$ cat src/rtl/address_scan_counter.sv
// Parametrised 2D address generator: walks a COLS x ROWS rectangle row by row,
// emitting x, y and base + y*STRIDE + x under divider pacing and valid/ready flow control.
module address_scan_counter #(
  parameter int unsigned COLS   = 160,
  parameter int unsigned ROWS   = 120,
  parameter int unsigned STRIDE = 160,
  parameter int unsigned ADDR_W = 15,
  parameter int unsigned X_W    = 8,
  parameter int unsigned Y_W    = 7,
  parameter int unsigned DIV    = 1
) (
  input  logic              clk,
  input  logic              addressScanCounterResetn,
  input  logic              start,
  input  logic              abort,
  input  logic [ADDR_W-1:0] baseAddr,
  input  logic              pixelReady,
  output logic              pixelValid,
  output logic [X_W-1:0]    pixelX,
  output logic [Y_W-1:0]    pixelY,
  output logic [ADDR_W-1:0] pixelAddr,
  output logic              busy,
  output logic              done
);

  localparam int unsigned DIV_W = (DIV > 1) ? $clog2(DIV) : 1;
  localparam logic [DIV_W-1:0]  DIV_LAST = DIV_W'(DIV - 1);
  localparam logic [X_W-1:0]    X_LAST   = X_W'(COLS - 1);
  localparam logic [Y_W-1:0]    Y_LAST   = Y_W'(ROWS - 1);
  localparam logic [ADDR_W-1:0] STRIDE_A = ADDR_W'(STRIDE);

  typedef enum logic [1:0] {
    S_IDLE = 2'd0,
    S_SCAN = 2'd1,
    S_DONE = 2'd2
  } state_e;

  state_e              state_q, state_d;
  logic [X_W-1:0]      x_q, x_d;
  logic [Y_W-1:0]      y_q, y_d;
  logic [ADDR_W-1:0]   addr_q, addr_d;
  logic [ADDR_W-1:0]   row_base_q, row_base_d;
  logic [DIV_W-1:0]    div_q, div_d;
  logic                valid_q, valid_d;
  logic                busy_q, busy_d;
  logic                done_q, done_d;

  // Next-state and datapath; flags are derived from the next state so they are registered.
  always_comb begin
    state_d    = state_q;
    x_d        = x_q;
    y_d        = y_q;
    addr_d     = addr_q;
    row_base_d = row_base_q;
    div_d      = div_q;

    unique case (state_q)
      S_IDLE: begin
        if (start) begin
          x_d        = '0;
          y_d        = '0;
          addr_d     = baseAddr;
          row_base_d = baseAddr;
          div_d      = '0;
          state_d    = S_SCAN;
        end
      end
      S_SCAN: begin
        // abort beats a coincident transfer; position registers simply freeze
        if (abort) begin
          state_d = S_IDLE;
        end else if (valid_q && pixelReady) begin
          div_d = '0;
          if (x_q != X_LAST) begin
            x_d    = x_q + X_W'(1);
            addr_d = addr_q + ADDR_W'(1);
          end else if (y_q != Y_LAST) begin
            x_d        = '0;
            y_d        = y_q + Y_W'(1);
            row_base_d = row_base_q + STRIDE_A;
            addr_d     = row_base_q + STRIDE_A;
          end else begin
            state_d = S_DONE;
          end
        end else if (div_q != DIV_LAST) begin
          div_d = div_q + DIV_W'(1);
        end
      end
      S_DONE: begin
        state_d = S_IDLE;
      end
      default: begin
        state_d = S_IDLE;
      end
    endcase

    valid_d = (state_d == S_SCAN) && (div_d == DIV_LAST);
    busy_d  = (state_d == S_SCAN);
    done_d  = (state_d == S_DONE);
  end

  always_ff @(posedge clk or negedge addressScanCounterResetn) begin
    if (!addressScanCounterResetn) begin
      state_q    <= S_IDLE;
      x_q        <= '0;
      y_q        <= '0;
      addr_q     <= '0;
      row_base_q <= '0;
      div_q      <= '0;
      valid_q    <= 1'b0;
      busy_q     <= 1'b0;
      done_q     <= 1'b0;
    end else begin
      state_q    <= state_d;
      x_q        <= x_d;
      y_q        <= y_d;
      addr_q     <= addr_d;
      row_base_q <= row_base_d;
      div_q      <= div_d;
      valid_q    <= valid_d;
      busy_q     <= busy_d;
      done_q     <= done_d;
    end
  end

  assign pixelValid = valid_q;
  assign pixelX     = x_q;
  assign pixelY     = y_q;
  assign pixelAddr  = addr_q;
  assign busy       = busy_q;
  assign done       = done_q;

endmodule

$ cat config.mk
export PLATFORM = asap7
export DESIGN_NAME = address_scan_counter
export DESIGN_NICKNAME = d
export VERILOG_FILES = /design/src/rtl/address_scan_counter.sv
export SDC_FILE = /design/constraint.sdc
export NUM_CORES = 1
export LEC_CHECK = 0
export ABC_AREA = 1
export BUFFER_PORTS_ARGS = -buffer_cell BUFx4_ASAP7_75t_R
export CORE_ASPECT_RATIO = 1.5
export CORE_UTILIZATION = 63
export CORNER = WC
export DETAILED_ROUTE_END_ITERATION = 10
export PLACE_DENSITY = 0.88
export SLEW_MARGIN = 20
export SYNTH_ARGS = -nofsm -noshare
export SYNTH_HDL_FRONTEND = slang
export SYNTH_SLANG_ARGS = --single-unit
$ cat constraint.sdc
# times in ps, capacitances in fF
create_clock -name clk -period 1020 [get_ports clk]
set_input_delay 153 -clock clk [delete_from_list [all_inputs] [get_ports clk]]
set_output_delay 153 -clock clk [all_outputs]
set_load 1 [all_outputs]
==> impl_metrics.tcl, run 1 <==
set metrics [dict create \
    fillers 456 \
    grt_start_max_net_pins 49 \
    relSlewSlack_pct 24.0 \
    grt_pass1_wl_mm 1.70 \
    status "complete, no violations" \
    gr-usage-all-layers_pct 10.5 \
    cts_buffers 5 \
    drt_iter0_drc 41 \
    end_kind "flip-flop" \
    hold_violations 0 \
    worst_setup_path_start_kind "flip-flop" \
    cts_tree "built" \
    p_sw_mw 0.0925 \
    root_buffer "BUFx4" \
    clock_sinks 48 \
    max_freq_mhz 1510 \
    rsz0062_at_grt "no" \
    vias 3735 \
    wl_per_cell_um 1.77 \
    synth_seq_cells 48 \
    worst_slew_pin_slew_ps 243 \
    r2r_end "row_base_q[7]$_DFFE_PN0P_" \
    synth_area_um2 53.1 \
    die_w_um 9.50 \
    pwr-share-comb_pct 55.3 \
    hp-class "flip-flop to flip-flop" \
    arrival_ps 713 \
    clk_pin_slew_ps 39 \
    syn_to_final_growth_pct 17.3 \
    setup-tns-final_ps 0 \
    drcViolationCount 0 \
    clockPowerShare_pct 11.3 \
    hold_depth 1 \
    wirelength_mm 1.03 \
    yosysSeqAreaShare_pct 34.2 \
    die_h_um 13.2 \
    dp_slack_ps 359 \
    finalSetupViolations 0 \
    ant_nets 0 \
    p_sw_share_pct 42.7 \
    portBuffers 52 \
    core.rowCount 41 \
    diodes 0 \
    fin_nets 518 \
    viasPerCell 6.44 \
    r2r_start "state_q[1]$_DFF_PN0_" \
    io_pins 53 \
    hp-start "pixelX[7]$_DFFE_PN0P_" \
    power_mw 0.216 \
    overflow 0 \
    ys_warn_count 1 \
    synth_top_area_share_pct 34.2 \
    coreArea_um2 82.5 \
    dpl.hpwl_um 798 \
    synth_largest_area_cell "DFFASRHQNx1" \
    place_congestion 0.579 \
    power_frac_seq_pct 33.4 \
    dieArea_um2 126 \
    start_util_pct 64.4 \
    worstHoldEndpoint "pixelX[7]$_DFFE_PN0P_" \
    cts_resized 0 \
    htreeDepth 2 \
    powerDensity_mw_per_mm2 3470 \
    p_leak_nw 611 \
    final_cell_area_um2 62.4 \
    synthTopCellsByArea "DFFASRHQNx1, NOR2x1, OAI21x1, NAND2x1, AOI21x1" \
    synth_cell_types 31 \
    first_pass_iters 3 \
    ctsHoldBuffers 0 \
    drive_gt1_share_pct 27.3 \
    clkLatencyLatePin_ps 84 \
    post-route-period-util_pct 64.8 \
    reg2reg_depth 7 \
    slew_viol_final 0 \
    first_global_vias 3627 \
    skew_ps 5.39 \
    post-cts-setup-buffers 0 \
    cp_data_required_time_ps 1072 \
    seq_area_um2 18.2 \
    place_area_um2 61.6 \
    multi_input_area_um2 30.8 \
    clockBufferDepth 2 \
    crit_fanout 23 \
    syn_inst 405 \
    path_class "flip-flop to flip-flop" \
    maxCapViolCount 0 \
    max-vdd-ir-drop_mv 1.20 \
    syn_avg_cell_area_um2 0.131 \
    intPower_mw 0.123 \
    min_period_ps 661 \
    r2r_setup_slack_ps 359 \
    worst_slack_ps 359 \
]
## state kept, by name, summed over array words and instances (netlist names)
signal      flops
done            1
pixelY          7
row_base_q     15
pixelX          8
pixelAddr      15
state_q         2
## power by group through the flow
stage | combinational (mW) | sequential (mW) | clock (mW)
finish | 0.120 | 0.0723 | 0.0244
global route | 0.126 | 0.0734 | 0.0258
CTS | 0.120 | 0.0723 | 0.0245
detailed placement | 0.119 | 0.0734 | 0
global placement | 0.118 | 0.0730 | 0
floorplan | 0.0959 | 0.0713 | 0
## stage by stage
stage / cells / hold slack [ps] / utilization, %
2_1_floorplan: 452 / 90.2 / -
3_3_place_gp: 573 / 93.9 / 74.6
3_5_place_dp: 573 / 95.8 / 74.6
4_1_cts: 580 / 95.1 / 75.6
5_1_grt: 580 / 99.5 / 75.6
6_report: 580 / 95.6 / 75.6
## layout make-up
cell class                      instances  share of cell area (%)
Clock buffer                            7                    1.26
Inverter                               56                    4.14
Multi-Input combinational cell        284                    49.4
Sequential cell                        48                    29.2
Tap cell                               82                    3.83
Tie cell                               48                    3.37
Timing Repair Buffer                   55                    8.86
## worst max-delay path, cell delays in order (launching register included)
cell and delay, ps:
DFFASRHQNx1 118, NAND2x2 96, INVx2 105, NAND2x2 56, NAND2x2 58, NOR2x2 71, INVx2 77, AOI22x1 34
## cells by family after synthesis
| group | synth area share [%] |
|---|---|
| buf+inv | 7.76 |
| compound gates | 22.9 |
| xor+xnor | 5.13 |
| simple gates | 29.8 |
| flops | 34.2 |
| other cells | 0.0823 |
## routing by layer
layer | global-route usage (%) | routed length [um]
M2 | 22.0 | 333
M3 | 24.0 | 580
M5 | 2.62 | 25
M4 | 2.02 | 89
M7 | 0 | 0
M6 | 0 | 0
## layout by cell type, fill, tap and decap left out
| cell type | Yosys | final |
|---|---|---|
| OR3x2 | 1 | 1 |
| NAND2x1 | 38 | 38 |
| INVx3 | 2 | 2 |
| AOI21x1 | 23 | 23 |
| INVx2 | 5 | 5 |
| BUFx4 | 0 | 57 |
| TIEHIx1 | 1 | 48 |
| OAI21x1 | 38 | 38 |
| NOR3x1 | 2 | 2 |
| XOR2x2 | 16 | 16 |
| DFFASRHQNx1 | 48 | 48 |
| AOI211x1 | 1 | 1 |
| OR3x1 | 2 | 2 |
| OR2x2 | 1 | 1 |
| NOR2x2 | 15 | 15 |
| BUFx10 | 0 | 1 |
| XNOR2x2 | 1 | 1 |
| AND4x1 | 2 | 2 |
| BUFx2 | 10 | 4 |
| NAND2x2 | 6 | 6 |
| AND2x2 | 16 | 16 |
| OA21x2 | 10 | 10 |
| NAND3x1 | 7 | 7 |
| INVx1 | 49 | 49 |
| AO21x1 | 26 | 26 |
| NOR2x1 | 63 | 63 |
| AND3x4 | 1 | 1 |
| AOI22x1 | 11 | 11 |
| AND3x1 | 4 | 4 |
## cell usage after synthesis (all sizes together)
cell type / number
NAND2: 44
AOI21: 23
NOR3: 2
INV: 56
XOR2: 16
AOI211: 1
BUF: 16
AND2: 16
XNOR2: 1
DFFASRHQN: 48
TIEHI: 1
NOR2: 78
AOI22: 11
AND3: 5
OAI21: 38
OR3: 3
OR2: 1
NAND3: 7
AND4: 2
OA21: 10
AO21: 26
## worst max-delay path by stage
stage / slack (ps) / cells after the start / end / start
floorplan: 570 / 6 / pixelAddr[2]$_DFFE_PN0P_ / start
global placement: 370 / 9 / pixelX[1]$_DFFE_PN0P_ / start
detailed placement: 359 / 9 / pixelX[1]$_DFFE_PN0P_ / start
CTS: 368 / 7 / pixelX[6]$_DFFE_PN0P_ / state_q[1]$_DFF_PN0_
global route: 337 / 7 / row_base_q[7]$_DFFE_PN0P_ / state_q[1]$_DFF_PN0_
finish: 359 / 7 / row_base_q[7]$_DFFE_PN0P_ / state_q[1]$_DFF_PN0_
Note: power is estimated with default switching activity, not from simulation.
==> inputs of run 2 (changes only) <==
--- a/config.mk
+++ b/config.mk
@@ -5,13 +5,13 @@
 export SDC_FILE = /design/constraint.sdc
 export NUM_CORES = 1
 export LEC_CHECK = 0
-export ABC_AREA = 1
+export ABC_AREA = 0
 export BUFFER_PORTS_ARGS = -buffer_cell BUFx4_ASAP7_75t_R
 export CORE_ASPECT_RATIO = 1.5
-export CORE_UTILIZATION = 63
+export CORE_UTILIZATION = 59
 export CORNER = WC
 export DETAILED_ROUTE_END_ITERATION = 10
-export PLACE_DENSITY = 0.88
+export PLACE_DENSITY = 0.84
 export SLEW_MARGIN = 20
 export SYNTH_ARGS = -nofsm -noshare
 export SYNTH_HDL_FRONTEND = slang
==> constraint.sdc (replaced) <==
# times in ps, capacitances in fF
create_clock -name clk -period 630 [get_ports clk]
set_input_delay 94.5 -clock clk [delete_from_list [all_inputs] [get_ports clk]]
set_output_delay 94.5 -clock clk [all_outputs]
set_load 1 [all_outputs]
==> run 2 against run 1 <==
- sequential share of layout area rose by 0.80 points
- wire length rose by 14%
- highest routed layer unchanged
- fmax rose by 17%
==> impl_metrics.tcl, run 2 <==
set metrics [dict create \
    status "complete, no violations" \
    syn_avg_cell_area_um2 0.134 \
    synth_area_um2 52.7 \
    syn_inst 393 \
    start_util_pct 60.6 \
    cts_tree "built" \
    synth_cell_types 40 \
    hold_violations 0 \
    grt_pass1_wl_mm 1.86 \
    ys_warn_count 1 \
    clkLatencyLatePin_ps 86 \
    viasPerCell 7.50 \
    max-vdd-ir-drop_mv 2.03 \
    final_common_cell "BUFx4" \
    worst_setup_path_start_kind "flip-flop" \
    p_leak_nw 595 \
    synth_largest_area_cell "DFFASRHQNx1" \
    ctsHoldBuffers 0 \
    layout_common_cells "BUFx4, INVx1, DFFASRHQNx1, TIEHIx1, AO21x1" \
    cts_resized 0 \
    drt_iter0_drc 108 \
    finish.utilization_pct 69.8 \
    cts_buffers 5 \
    pwr-share-comb_pct 46.4 \
    worst_slew_pin_slew_ps 192 \
    yosysSeqAreaShare_pct 34.5 \
    drcViolationCount 0 \
    skew_ps 6.39 \
    path_class "flip-flop to flip-flop" \
    io_pins 53 \
    synth-main-ff-cell "DFFASRHQNx1" \
    dieArea_um2 132 \
    hp-class "input port to asynchronous set/reset pin" \
    root_buffer "BUFx4" \
    intPower_mw 0.167 \
    crit_fanout 18 \
    relSlewSlack_pct 40.0 \
    cp_data_required_time_ps 681 \
    p_sw_mw 0.110 \
    seq_area_um2 18.2 \
    fin_nets 492 \
    clock_sinks 48 \
    max_freq_mhz 1770 \
    wl_per_cell_um 2.11 \
    first_pass_iters 4 \
    diodes 0 \
    powerDensity_mw_per_mm2 4560 \
    grt_start_max_net_pins 49 \
    min_period_ps 563 \
    post-cts-setup-buffers 0 \
    finalSetupViolations 0 \
    overflow 0 \
    die_w_um 9.72 \
    wirelength_mm 1.17 \
    fillers 486 \
    synth_top_area_share_pct 34.5 \
    gr-usage-all-layers_pct 10.9 \
    setup-tns-final_ps 0 \
    htreeDepth 2 \
    maxCapViolCount 0 \
    rsz0062_at_grt "no" \
    slew_viol_final 0 \
    core.rowCount 42 \
    portBuffers 52 \
    clk_pin_slew_ps 43 \
    synthTopCellsByCount "DFFASRHQNx1, INVx1, AO21x1, NOR2x1" \
    coreArea_um2 87.0 \
    drive_gt1_share_pct 31.4 \
    die_h_um 13.6 \
    clockPowerShare_pct 12.8 \
    synth_seq_cells 48 \
    multi_input_area_um2 29.4 \
    syn_to_final_growth_pct 15.2 \
    place_congestion 0.587 \
    arrival_ps 615 \
    p_sw_share_pct 39.6 \
    power_frac_seq_pct 40.7 \
    clockBufferDepth 2 \
    ant_nets 0 \
    dpl.hpwl_um 857 \
    first_global_vias 3829 \
    vias 4172 \
    async_reset_ff_share_pct 100 \
    post-route-period-util_pct 89.4 \
    end_kind "flip-flop" \
    synthTopCellsByArea "DFFASRHQNx1, AO21x1, OA211x2, INVx1, NOR2x1" \
]
## run 2: final timing paths
check	startpoint	end	slack [ps]	cells after the start
min in group clk	pixelReady	done$_DFF_PN0_	42	2
hold / removal	addressScanCounterResetn	pixelX[5]$_DFFE_PN0P_	37	1
max in group asynchronous	addressScanCounterResetn	pixelAddr[11]$_DFFE_PN0P_	546	1
setup / recovery	pixelX[1]$_DFFE_PN0P_	pixelAddr[9]$_DFFE_PN0P_	67	5
hold reg to reg	row_base_q[0]$_DFFE_PN0P_	row_base_q[0]$_DFFE_PN0P_	90	1
setup reg to reg	pixelX[1]$_DFFE_PN0P_	pixelAddr[9]$_DFFE_PN0P_	67	5
## run 2: metal layers
layer	track usage (%)	up-vias	wire (um)
M2	22.6	2267	382
M6	0	0	0
M5	4.59	0	59
M3	23.5	325	615
M1	-	1529	-
M4	2.36	51	116
M7	0	-	0
## run 2: final cells by class
cell class	instances	area share, %
Clock buffer	5	0.841
Clock inverter	2	0.240
Timing Repair Buffer	58	9.61
Inverter	48	3.46
Sequential cell	48	30.0
Tie cell	48	3.46
Multi-Input combinational cell	263	48.4
Tap cell	84	4.04
## run 2: critical path, stage by stage (launching register included)
cell and delay, ps:
DFFASRHQNx1 128, OR3x1 93, OR3x1 73, OR3x1 110
OA211x2 99, OAI22x1 22
## run 2: per-stage QoR
step | instances | instance area (um^2) | total power, mW | hold slack (ps) | worst slack (ps)
floorplan | 440 | 54.8 | 0.210 | 66.3 | 135
global placement | 547 | 59.8 | 0.239 | 90.2 | 91.2
detailed placement | 547 | 59.8 | 0.242 | 91.2 | 82.2
CTS | 554 | 60.5 | 0.276 | 39.0 | 75.6
global route | 556 | 60.7 | 0.287 | 36.5 | 54.3
finish | 556 | 60.7 | 0.277 | 37.4 | 66.5
## run 2: cells by family (layout without fill, tap and decap cells)
family / after synthesis / count (layout) / synth area share, %
simple gates: 142 / 142 / 26.4
compound gates: 113 / 113 / 26.9
xor+xnor: 8 / 8 / 2.43
flops: 48 / 48 / 34.5
buf+inv: 81 / 113 / 9.68
other cells: 1 / 48 / 0.0830
## run 2: power groups by stage
| stage | Clock, mW | Sequential, mW | Combinational [mW] |
|---|---|---|---|
| global route | 0.0378 | 0.115 | 0.135 |
| global placement | 0 | 0.113 | 0.126 |
| CTS | 0.0360 | 0.112 | 0.128 |
| floorplan | 0 | 0.108 | 0.102 |
| finish | 0.0356 | 0.113 | 0.129 |
| detailed placement | 0 | 0.114 | 0.128 |
==> inputs of run 3 (changes only) <==
--- a/config.mk
+++ b/config.mk
@@ -8,10 +8,10 @@
 export ABC_AREA = 0
 export BUFFER_PORTS_ARGS = -buffer_cell BUFx4_ASAP7_75t_R
 export CORE_ASPECT_RATIO = 1.5
-export CORE_UTILIZATION = 59
+export CORE_UTILIZATION = 63
 export CORNER = WC
 export DETAILED_ROUTE_END_ITERATION = 10
-export PLACE_DENSITY = 0.84
+export PLACE_DENSITY = 0.88
 export SLEW_MARGIN = 20
 export SYNTH_ARGS = -nofsm -noshare
 export SYNTH_HDL_FRONTEND = slang
==> constraint.sdc (replaced) <==
# times in ps, capacitances in fF
create_clock -name clk -period 670 [get_ports clk]
set_input_delay 100.5 -clock clk [delete_from_list [all_inputs] [get_ports clk]]
set_output_delay 100.5 -clock clk [all_outputs]
set_load 1 [all_outputs]
==> run 3 against run 2 <==
- total power is 4.2% lower
- wire length fell by 2.6%
- final cell count is 0.72% lower
- sequential share of layout area barely moved
- flip-flop and latch count is the same
- non-clock buffer count fell by 3
- fmax fell by 0.39%
- core utilization grew 4.2 points
- cell area is 0.12% lower
- critical endpoint is now pixelAddr[6]$_DFFE_PN0P_
- highest routed layer unchanged
==> impl_metrics.tcl, run 3 (same netlist as run 2, synthesis figures left out) <==
set metrics [dict create \
    cts_resized 0 \
    die_w_um 9.47 \
    diodes 0 \
    root_buffer "BUFx4" \
    fin_nets 489 \
    place_congestion 0.588 \
    drt_iter0_drc 130 \
    cp_data_required_time_ps 722 \
    skew_ps 6.11 \
    io_pins 53 \
    vias 4144 \
    clock_sinks 48 \
    grt_start_max_net_pins 49 \
    min_period_ps 566 \
    worst_slew_pin_slew_ps 219 \
    wl_m4_um 130 \
    first_global_vias 3848 \
    viasPerCell 7.51 \
    cts_tree "built" \
    end_kind "flip-flop" \
    slew_viol_final 0 \
    rsz0062_at_grt "no" \
    clkLatencyLatePin_ps 85 \
    post-cts-setup-buffers 0 \
    final_common_cell "BUFx4" \
    hold_violations 0 \
    maxCapViolCount 0 \
    setup-tns-final_ps 0 \
    coreArea_um2 81.9 \
    core.rowCount 41 \
    dpl.hpwl_um 838 \
    p_leak_nw 594 \
    powerDensity_mw_per_mm2 4380 \
    layout_common_cells "BUFx4, INVx1, DFFASRHQNx1, TIEHIx1, AO21x1" \
    place_area_um2 59.5 \
    max-vdd-ir-drop_mv 1.64 \
    grt_pass1_wl_mm 1.83 \
    final_cell_area_um2 60.6 \
    htreeDepth 2 \
    wl_per_cell_um 2.07 \
    worst_setup_path_start_kind "flip-flop" \
    overflow 0 \
    arrival_ps 618 \
    relSlewSlack_pct 31.6 \
    portBuffers 52 \
    first_pass_iters 4 \
    fillers 440 \
    path_class "flip-flop to flip-flop" \
    max_freq_mhz 1770 \
    start_util_pct 64.4 \
    drive_gt1_share_pct 31.1 \
    syn_to_final_growth_pct 15.0 \
    finalSetupViolations 0 \
    die_h_um 13.2 \
    clk_pin_slew_ps 42 \
    ctsHoldBuffers 0 \
    drcViolationCount 0 \
    cts_buffers 5 \
    ant_nets 0 \
    dieArea_um2 125 \
    clockBufferDepth 2 \
    wirelength_mm 1.14 \
    status "complete, no violations" \
    hp-class "input port to asynchronous set/reset pin" \
    gr-usage-all-layers_pct 11.3 \
    drt-m2-wl_um 348 \
    routed-wl-m3_um 614 \
    crit_fanout 18 \
    post-route-period-util_pct 84.4 \
]
-- run 3: changes by cell type in the layout (fill, tap and decap cells not counted), sizes merged --
cell	delta
BUF	-1
INV	-1
-- run 3: report_power, final --
part / total [mW] / switching (mW) / internal, mW
combinational: 0.120 / 0.0543 / 0.0657
clock: 0.0388 / 0.0216 / 0.0171
sequential: 0.106 / 0.0266 / 0.0794
total: 0.265 / 0.103 / 0.162
-- run 3: per-stage QoR --
stage               instances  setup WS, ps  util (%)  total power, mW  hold slack [ps]
global route              552          97.3      74.0            0.275             41.2
global placement          542           131      72.7            0.225             90.7
floorplan                 440           175         -            0.197             72.3
finish                    552           104      74.0            0.265             40.3
detailed placement        542           122      72.7            0.227             91.3
CTS                       550           116      73.7            0.264             43.9
-- run 3: worst paths after layout --
kind                                             end                 startpoint  cells past startpoint  slack [ps]
setup / recovery            pixelAddr[6]$_DFFE_PN0P_      pixelX[1]$_DFFE_PN0P_                      5         104
hold / removal                 pixelY[5]$_DFFE_PN0P_   addressScanCounterResetn                      1          40
setup reg to reg            pixelAddr[6]$_DFFE_PN0P_      pixelX[1]$_DFFE_PN0P_                      5         104
hold reg to reg            row_base_q[0]$_DFFE_PN0P_  row_base_q[0]$_DFFE_PN0P_                      1          92
max in group asynchronous  row_base_q[6]$_DFFE_PN0P_   addressScanCounterResetn                      1         573
min in group clk                      done$_DFF_PN0_                 pixelReady                      2          52
-- run 3: routing by layer --
metal / GRT usage [%] / vias to the layer above / share of wire, %
M7: 0 / - / 0
M4: 2.66 / 56 / 11
M2: 24.2 / 2237 / 30
M3: 24.2 / 327 / 54
M1: - / 1524 / -
M6: 0 / 0 / 0
M5: 4.09 / 0 / 4.4
-- run 3: critical path, stage by stage (launching register included) --
cell,delay (ps)
DFFASRHQNx1,128
OR3x1,95
OR3x1,72
OR3x1,110
OA211x2,100
AOI22x1,22
-- run 3: final cells by class --
type / count / area (um^2) / share of cell area, %
Multi-Input combinational cell: 263 / 29.4 / 48.4
Sequential cell: 48 / 18.2 / 30.0
Timing Repair Buffer: 55 / 5.61 / 9.26
Tap cell: 82 / 2.39 / 3.94
Inverter: 48 / 2.10 / 3.46
Tie cell: 48 / 2.10 / 3.46
Clock buffer: 7 / 0.787 / 1.30
Clock inverter: 1 / 0.0729 / 0.120
